`src/rtl/fetch_stage.sv`:
```
// Instruction-fetch front end: PC, instruction-memory address, IF/ID register,
// and end-of-program detection with a drain period before raising o_halted.
module fetch_stage #(
  parameter int              XLEN         = 32,
  parameter int              IMEM_WORDS   = 256,
  parameter logic [XLEN-1:0] RESET_PC     = '0,
  parameter int              DRAIN_CYCLES = 4
) (
  input  logic            i_clk,
  input  logic            i_reset,
  input  logic            i_stall,
  input  logic            i_redirect_valid,
  input  logic [XLEN-1:0] i_redirect_pc,
  output logic [XLEN-1:0] o_imem_addr,
  input  logic [31:0]     i_imem_rdata,
  output logic            o_ifid_valid,
  output logic [XLEN-1:0] o_ifid_pc,
  output logic [31:0]     o_ifid_instr,
  output logic [XLEN-1:0] o_ifid_pc_plus4,
  output logic [31:0]     o_fetch_count,
  output logic            o_halted
);

  // state   | meaning
  // S_RUN   | fetching, issuing one instruction per unstalled cycle
  // S_DRAIN | end of program seen, waiting for downstream stages to retire
  // S_HALT  | program finished; only reset leaves this state
  typedef enum logic [1:0] {S_RUN, S_DRAIN, S_HALT} state_t;

  localparam logic [31:0]     NOP      = 32'h0000_0013;
  localparam int              CNT_W    = (DRAIN_CYCLES > 1) ? $clog2(DRAIN_CYCLES) : 1;
  localparam logic [CNT_W-1:0] CNT_LAST = CNT_W'(DRAIN_CYCLES - 1);
  localparam logic [XLEN:0]   PC_LIMIT = (XLEN+1)'(4 * IMEM_WORDS);

  state_t            r_state;
  logic [XLEN-1:0]   r_pc;
  logic [CNT_W-1:0]  r_drain_cnt;
  logic              r_ifid_valid;
  logic [XLEN-1:0]   r_ifid_pc;
  logic [31:0]       r_ifid_instr;
  logic [XLEN-1:0]   r_ifid_pc_plus4;
  logic [31:0]       r_fetch_count;
  logic              r_halted;

  logic              w_end;
  logic [XLEN-1:0]   w_target;
  logic [XLEN-1:0]   w_pc_plus4;
  logic              w_unused_rpc_lsb;

  // Out-of-range PC ends the program regardless of what memory returns.
  assign w_end            = ({1'b0, r_pc} >= PC_LIMIT) || (i_imem_rdata == 32'h0);
  assign w_target         = {i_redirect_pc[XLEN-1:2], 2'b00};
  assign w_pc_plus4       = r_pc + XLEN'(4);
  assign w_unused_rpc_lsb = ^i_redirect_pc[1:0];

  always_ff @(posedge i_clk or negedge i_reset) begin
    if (!i_reset) begin
      r_state         <= S_RUN;
      r_pc            <= RESET_PC;
      r_drain_cnt     <= '0;
      r_ifid_valid    <= 1'b0;
      r_ifid_pc       <= '0;
      r_ifid_instr    <= NOP;
      r_ifid_pc_plus4 <= '0;
      r_fetch_count   <= '0;
      r_halted        <= 1'b0;
    end else begin
      case (r_state)
        S_RUN: begin
          if (i_redirect_valid) begin
            r_pc         <= w_target;
            r_ifid_valid <= 1'b0;
            r_ifid_instr <= NOP;
          end else if (!i_stall) begin
            if (w_end) begin
              // The terminating word is never issued downstream.
              r_ifid_valid <= 1'b0;
              r_ifid_instr <= NOP;
              r_drain_cnt  <= '0;
              r_state      <= S_DRAIN;
            end else begin
              r_ifid_valid    <= 1'b1;
              r_ifid_pc       <= r_pc;
              r_ifid_instr    <= i_imem_rdata;
              r_ifid_pc_plus4 <= w_pc_plus4;
              r_pc            <= w_pc_plus4;
              r_fetch_count   <= r_fetch_count + 32'd1;
            end
          end
        end
        S_DRAIN: begin
          r_ifid_valid <= 1'b0;
          if (i_redirect_valid) begin
            // An older branch resolved taken: the end word was wrong-path.
            r_pc        <= w_target;
            r_drain_cnt <= '0;
            r_state     <= S_RUN;
          end else if (!i_stall) begin
            if (r_drain_cnt == CNT_LAST) begin
              r_state  <= S_HALT;
              r_halted <= 1'b1;
            end else begin
              r_drain_cnt <= r_drain_cnt + CNT_W'(1);
            end
          end
        end
        S_HALT: begin
          r_ifid_valid <= 1'b0;
          r_halted     <= 1'b1;
        end
        default: begin
          r_state <= S_HALT;
        end
      endcase
    end
  end

  assign o_imem_addr     = r_pc;
  assign o_ifid_valid    = r_ifid_valid;
  assign o_ifid_pc       = r_ifid_pc;
  assign o_ifid_instr    = r_ifid_instr;
  assign o_ifid_pc_plus4 = r_ifid_pc_plus4;
  assign o_fetch_count   = r_fetch_count;
  assign o_halted        = r_halted;

endmodule

```
`config.mk`:
```
export PLATFORM = ihp-sg13g2
export DESIGN_NAME = fetch_stage
export DESIGN_NICKNAME = d
export VERILOG_FILES = /design/src/rtl/fetch_stage.sv
export SDC_FILE = /design/constraint.sdc
export NUM_CORES = 1
export LEC_CHECK = 0
export BUFFER_PORTS_ARGS = -buffer_cell sg13g2_buf_1
export CAP_MARGIN = 15
export CORE_ASPECT_RATIO = 0.5
export CORE_UTILIZATION = 52
export DETAILED_ROUTE_END_ITERATION = 16
export PLACE_DENSITY = 0.83
export SYNTH_ARGS = -nofsm -noshare
export SYNTH_HDL_FRONTEND = slang
export SYNTH_SLANG_ARGS = --single-unit
```
`constraint.sdc`:
```
create_clock -name i_clk -period 1.7 [get_ports i_clk]
set_input_delay 0 -clock i_clk [delete_from_list [all_inputs] [get_ports i_clk]]
set_output_delay 0 -clock i_clk [all_outputs]
set_load 0.02 [all_outputs]
```
# [Word-level counts from Yosys, hierarchy flattened]
# Cells that the tools add are included.
[word_totals] ff_bits=166 latch_bits=0 mem_bits_rw=0 rom_bits=0 inputBits=68 word_cells=77 n_memories=0
[op_classes] add_sub_neg=3 n_mul=0 div_mod_pow=0 order_cmp=1 eq_ne=16 shift=0 n_mux=30 bitwise=4 n_reduce_logical=14
[ops] cell="$mux W32" count=7
[ops] cell="$pmux W32 S2" count=1
[ops] cell="$add A32 B1 Y32 const B" count=1
[ops] cell="$add A32 B3 Y32 const B" count=1
[ops] cell="$ge A32 B11 Y1 const B" count=1
[ops] cell="$logic_not A32 Y1" count=1
[ops] cell="$mux W2" count=12
[ops] cell="$ne A3 B3 Y1 const B" count=5
[ops] cell="$ne A2 B2 Y1 const B" count=7
[ops] cell="$reduce_and A4 Y1" count=3
[ops] cell="$reduce_and A6 Y1" count=2
[ops] cell="$mux W1" count=6
[ops] cell="$pmux W2 S3" count=1
[ops] cell="$reduce_bool A2 Y1" count=3
[ops] cell="$eq A2 B2 Y1 const B" count=2
[ops] cell="$not A1 Y1" count=4
[ops] cell="$pmux W1 S2" count=2
[ops] cell="$pmux W2 S2" count=1
[ops] cell="$reduce_and A2 Y1" count=2
[ops] cell="$add A2 B1 Y2 const B" count=1
[ops] cell="$eq A2 B1 Y1 const B" count=1
[ops] cell="$logic_not A2 Y1" count=1
[ops] cell="$ne A2 B1 Y1 const B" count=1
[ops] cell="$reduce_or A2 Y1" count=1
[ops] cell="$logic_or A1 B1 Y1" count=1

# [Logic depth before layout (Yosys ltp)]
# Gate-level depths: netlist (run 1).
[logic_depth] depth_word=6 ltp_mapped=10 ltp_nobuf=6

# [Least setup slack after synthesis (run 1)]
# No wires, ideal clock.
[synth_path] path_type="reg2reg" startpoint="register r_pc[10] (netlist: o_imem_addr[10])" endpoint="register r_fetch_count[24] (netlist: o_fetch_count[24])" t_arrival_ns=1.486 slack_ns=0.089 path_stages_with_launch=10 path_buffers=3 cell_sequence="dfrbpq_1 -> buf_4 -> nor4_2 -> nand4_1 -> or2_1 -> buf_4 -> nor4_2 -> buf_8 -> nand3_1 -> xnor2_1"
[synth_via] elab_chain_len=4
[synth_lines] item="from (decl)" line_no="36" source="logic [XLEN-1:0] r_pc;"
[synth_lines] item="from (signal assigned)" line_no="71" source="r_pc <= w_target;"
[synth_lines] item="from (signal assigned)" line_no="86" source="r_pc <= w_pc_plus4;"
[synth_lines] item="from (signal assigned)" line_no="95" source="r_pc <= w_target;"
[synth_lines] item="$ge A32 B11 Y1" line_no="51" source="assign w_end = ({1'b0, r_pc} >= PC_LIMIT) || (i_imem_rdata == 32'h0);"
[synth_lines] item="$logic_or A1 B1 Y1" line_no="51"
[synth_lines] item="$not A1 Y1 (no source line)"
[synth_lines] item="$reduce_and A4 Y1 (no source line)"
[synth_lines] item="to (signal assigned)" line_no="87" source="r_fetch_count <= r_fetch_count + 32'd1;"
[synth_lines] item="to (decl)" line_no="42" source="logic [31:0] r_fetch_count;"
# No other way between the ends.
# A chain may end at the register's enable or synchronous reset.

# [Final worst setup path (run 1)]
[layout_path] startpoint="register r_pc[27] (netlist: o_imem_addr[27])" endpoint="register r_pc[2] (netlist: o_imem_addr[2])"
[layout_via] elab_chain_len=4
[layout_lines] item="$ge A32 B11 Y1" line_no="51"
[layout_lines] item="$logic_or A1 B1 Y1" line_no="51"
[layout_lines] item="$ne A3 B3 Y1 (no source line)"
[layout_lines] item="$reduce_and A4 Y1 (no source line)"
# No other way between the ends.

==> run metrics, run 1 <==
Layout Area Growth over Synthesis 38.25%; period utilization 0.9688; tap cells 0; share of cells above drive strength 1 0.07062; die area about 37000 um2; leakage power approximately 0.53 uW; initial drt markers 600; most common cell after layout, fill and taps aside buf_1; Crit path buffers/inverters 4; critical path data arrival time 1860 ps; htree depth 5; main combinational cell family by area after synthesis simple AND/OR/NAND/NOR gates; post-synthesis mux area share 0.01016; Final WS setup approximately 53 ps; Design Area, Final 17280 um2; worst-path fanout max 5; HPWL Detailed approximately 23 mm; synthesized area per cell around 19 um2; Overall Global Routing Usage 0.1164; clock tree root driver cell buf_8; # clock sinks 160; most used cell along the critical path o21ai_1; Metal3 Use GR 0.1495; post-synthesis xor/xnor area fraction 0.04646; Clock Tree Buf Depth 3; core area about 23000 um2; Setup Slack @ Placement approximately 27 ps; synth top area cells dfrbpq_1, o21ai_1, a22oi_1; part of the Yosys area used for sequential elements 0.6272; DRC 0; routed vias/inst about 6.3; minimum clock period 1647 ps; CP Launch Type flop; antenna-violating nets left 0; fillers 875; Pins Over Slew Limit 0; Worst Tran Pin Value just over 300 ps; n_diodes 0; post-synthesis register bit count 160; CTS tree built; Most used DFF post-synth dfrbpq_1; Initial Util 0.5396; largest net degree at the start of global routing 17; Ports 230; global-route wire length before repair ~50 mm; delay-heaviest family, CP simple AND/OR/NAND/NOR gates; synthesized cell area approximately 12000 um2; Slowest cell on crit path dfrbpq_2; Yosys warnings 1; maxcap violations 0; Worst-Skew Late Latency 370 ps; failing checks max-fanout violations; Die Width 254.3 um; Compound-Gate Fraction of Synth Area 0.09249; pwr dens 560.1 nW/um2; Metal2 global-route usage 0.3208; final wirelength 33.10 mm; Final Hold Viols 0; register cell area after layout roughly 7800 um2; Max Clock Skew 9.082 ps; unique cell type count in the Yosys netlist 31; Simple-Gate Fraction of Synth Area 0.1661; critical path's largest stage delay about 210 ps; max-fanout violation count 1; status finished, violations left; HP Class in -> async; peak supply drop between 10 and 15 mV; routing usage on Metal4 0.01655; Critical Path End Type flop; # rows 28; CTS Buf Count just under 50; wire length per cell 31.17 um; nets approximately 1100; critical-path cell list nor4_2 -> nand4_1 -> buf_1 -> buf_1 -> or3_1 -> o21ai_1 -> buf_2 -> buf_2 -> o21ai_1 -> o21ai_1; Cells after Synth ~650; post-synth top area cell dfrbpq_1; First-pass DRT Iterations 5; gp weighted congestion roughly 0.52; CTS clock-pin slew for the worst setup and hold paths 30 ps; grt peak-use layer Metal2; Die Y-Extent 144.6 um; initial antenna violation count 0; CP required approximately 1900 ps; Worst slew margin 0.8793; GRT Residual Overflow 0; multi-input logic area ~4000 um2; Vias 6700; PortBufs 221; Setup-failing EPs final 0; Yosys top cell area share 0.6272; placed cell areas approximately 15000 um2; vias in the first global route 6613; Fmax 607.2 MHz; leading cell types in the layout, fill and taps excluded buf_1, dfrbpq_1, dlygate4sd3_1; WS Path Type reg -> reg
[cell type report]
| class | instances | share of cell area |
|---|---|---|
| Multi-Input combinational cell | 384 | 0.2289 |
| Sequential cell | 160 | 0.4537 |
| Clock buffer | 49 | 0.08704 |
| Inverter | 62 | 0.01953 |
| Timing Repair Buffer | 401 | 0.2083 |
| Tie cell | 6 | 0.002520 |
[metrics by stage]
step | setup TNS (ps) | instances | power (uW) | hold WS, ps | util
floorplan | 0 | 659 | 5353 | 81.27 | -
global placement | 0 | 934 | 5530 | 170.8 | 0.6295
detailed placement | 0 | 934 | 5542 | 171.5 | 0.6295
CTS | 0 | 1048 | 9628 | 135.1 | 0.7402
global route | -410.0 | 1062 | 9886 | 142.8 | 0.7459
finish | 0 | 1062 | 9679 | 108.9 | 0.7459
[path summary, 6_finish.rpt]
check / to / slack (ps) / depth (start not counted) / start
max: o_imem_addr[2] / 50 / 10 / o_imem_addr[27]
min: o_imem_addr[29] / 110 / 2 / i_reset
max reg2reg: o_imem_addr[2] / 50 / 10 / o_imem_addr[27]
min reg2reg: o_ifid_pc_plus4[20] / 270 / 1 / o_ifid_pc_plus4[20]
max in group asynchronous: o_imem_addr[14] / 1160 / 4 / i_reset
min in group i_clk: o_ifid_instr[0] / 180 / 3 / i_imem_rdata[0]
[sequential cells by signal, indices dropped and copies added, names as in the netlist]
register	count
o_fetch_count	32
o_imem_addr	30
o_ifid_pc_plus4	30
r_drain_cnt	2
r_state	2
o_halted	1
o_ifid_pc	30
o_ifid_instr	32
o_ifid_valid	1
[worst reg2reg max path, delay by kind of cell, from the launching register on]
kind	cells	stage delay, ps
flip-flops	1	210
buffers and inverters	4	440
AO/OA/AOI/OAI	3	320
AND/OR/NAND/NOR	3	520
[routing by layer]
layer	wire (um)	vias to the layer above
Metal5	23	-
Metal3	11720	374
Metal1	-	3176
Metal4	2955	4
Metal2	18400	3146
[logic make-up after synthesis]
group                     Yosys count
and+or+nand+nor                   219
AOI/OAI and AO/OA                 118
xor gates and xnor gates           40
buffers and inverters             109
DFF                               160
muxes                               7
other                               1
[where the power goes]
group          internal (uW)  total [uW]  switching (uW)
Sequential              5140        5190            45.2
Combinational            183         433             250
Clock                   2790        4060            1270
[synth_stat cells, types with 2 or more instances]
master,number
xor2_1,8
mux2_1,7
nand4_1,19
or3_1,4
or4_1,2
a21o_1,2
xnor2_1,32
buf_4,2
a21oi_1,19
nand3_1,37
a22oi_1,44
dfrbpq_1,160
nor2b_1,3
nor3_1,4
o21ai_1,53
or2_1,4
nor2_1,13
and2_1,49
nor4_1,17
nand2b_1,8
and3_1,5
inv_1,62
nand2_1,42
nor4_2,2
and4_1,8
buf_2,2
buf_1,42
[repair_timing]
item / in CTS / in global routing
endpoints found under the hold margin: 66 / 0
setup buffers: 0 / 14
gates resized for setup: 0 / 9
hold buffers: 65 / 0
setup endpoints to repair: 0 / 80
(Power assumes the default switching activity.)
==> inputs of run 2 (changes only) <==
- MAX_ROUTING_LAYER: unset -> Metal4
==> run 2 against run 1 <==
  * The flow still finishes with violations (max-fanout violations)
  * Clock skew rose by 1.5 ps
  * Via count rose by 1.1%
  * Sequential share of layout area about the same
  * Register-to-register slack better by 30 ps
  * Combinational power is essentially flat
  * Worst hold slack improved by 14 ps
  * First-iteration DRC count fell by 3.8%
  * Global-route usage increased by 4.5 points
  * Die area did not move
  * Critical endpoint unchanged
  * Highest routed layer is now Metal4
==> run metrics, run 2 (synthesis gave the netlist of run 1 again) <==
CTS Buf Count a little under 50; worst-path fanout max 5; wire length per cell 31.24 um; share of cells above drive strength 1 0.07446; nets around 1100; vias in the first global route 6633; period utilization 0.9533; DP Cell Count ~930; leading cell types in the layout, fill and taps excluded buf_1, dfrbpq_1, dlygate4sd3_1; fillers slightly below 900; Ports 230; Max Clock Skew approximately 11 ps; setup_tns 0 ps; Pins Over Slew Limit 0; First-pass DRT Iterations 5; die area ~37000 um2; n_diodes 0; Worst slew margin 0.8818; Critical Path End Type flop; # rows 28; Layout Area Growth over Synthesis 38.37%; HPWL Detailed roughly 23 mm; final wirelength approximately 33 mm; HP Class in -> async; critical path data arrival time about 1800 ps; largest net degree at the start of global routing 17; core area around 23000 um2; leakage power 0.5271 uW; htree depth 5; peak supply drop 13.10 mV; # clock sinks 160; routed vias/inst 6.383; Fmax between 600 and 700 MHz; Setup Slack @ Placement between 20 and 30 ps; total power draw 9682 uW; status finished, violations left; Final WS setup slightly below 80 ps; pwr dens between 500 and 600 nW/um2; Overall Global Routing Usage 0.1612; initial drt markers about 580; CTS clock-pin slew for the worst setup and hold paths 30 ps; antenna-violating nets left 0; flop2flop setup slack roughly 79 ps; DRC 0; Setup-failing EPs final 0; CP Launch Type flop; WS Path Type reg -> reg; failing checks max-fanout violations; PortBufs 221; global-route wire length before repair between 40 and 50 mm; Final Hold Viols 0; tap cells 0; CTS tree built; Die Width between 200 and 300 um; max-fanout violation count 1; Worst Tran Pin Value roughly 300 ps; maxcap violations 0; CP required between 1500 and 2000 ps; Initial Util 0.5396; Worst-Skew Late Latency about 370 ps; most common cell after layout, fill and taps aside buf_1; Clock Tree Buf Depth 3; GRT Residual Overflow 0; minimum clock period 1621 ps; Vias slightly below 7000; Final Non-Filler Cells about 1100; clock tree root driver cell buf_8; initial antenna violation count 0; gp weighted congestion ~0.65; Die Y-Extent 144.6 um
run 2: layout make-up:
type | instances | area, um2 | area share
sequential | 160 | 7840 | 0.4533
multi-input combinational | 384 | 3955 | 0.2287
inverter | 62 | 337.5 | 0.01951
tie | 6 | 43.55 | 0.002518
clock buffer | 49 | 1504 | 0.08697
timing repair buffer | 400 | 3614 | 0.2090
run 2: repair_timing:
action,CTS,global route
setup buffers,0,14
endpoints found under the hold margin,66,0
hold buffers,65,0
setup endpoints to repair,0,90
gates resized for setup,0,14
run 2: power by group:
part | internal, uW | total [uW] | switching, uW
clock network | 2790 | 4060 | 1280
logic | 183 | 433 | 250
registers | 5140 | 5190 | 45.0
run 2: metal layers:
layer	share of wire	routed length, um	vias to the layer above	track usage
Metal2	0.55	18190	3169	0.3225
Metal1	-	-	3171	-
Metal3	0.36	11790	432	0.1488
Metal5	0	0	-	-
Metal4	0.095	3163	0	0.01584
run 2: critical path, cell delays in order (launching register included):
cell	delay [ps]
dfrbpq_2	210
nor4_2	150
nand4_1	200
buf_1	110
buf_1	80
or3_1	150
o21ai_1	90
buf_2	120
buf_2	100
o21ai_1	70
o21ai_1	160
run 2: final timing paths:
check	startpoint	cells after the start	endpoint
max	o_imem_addr[27]	10	o_imem_addr[2]
max in group asynchronous	i_reset	4	o_imem_addr[25]
min reg2reg	o_ifid_pc_plus4[15]	1	o_ifid_pc_plus4[15]
min	i_reset	2	o_imem_addr[29]
min in group i_clk	i_redirect_pc[11]	4	o_imem_addr[11]
max reg2reg	o_imem_addr[27]	10	o_imem_addr[2]
run 2: through the flow:
step                  util  cell area (um2)  hold WS (ps)
global placement    0.6295            14580         170.8
CTS                 0.7402            17150         135.1
detailed placement  0.6295            14580         171.5
floorplan                -            12540         81.27
global route        0.7466            17290         137.5
finish              0.7466            17290         123.1
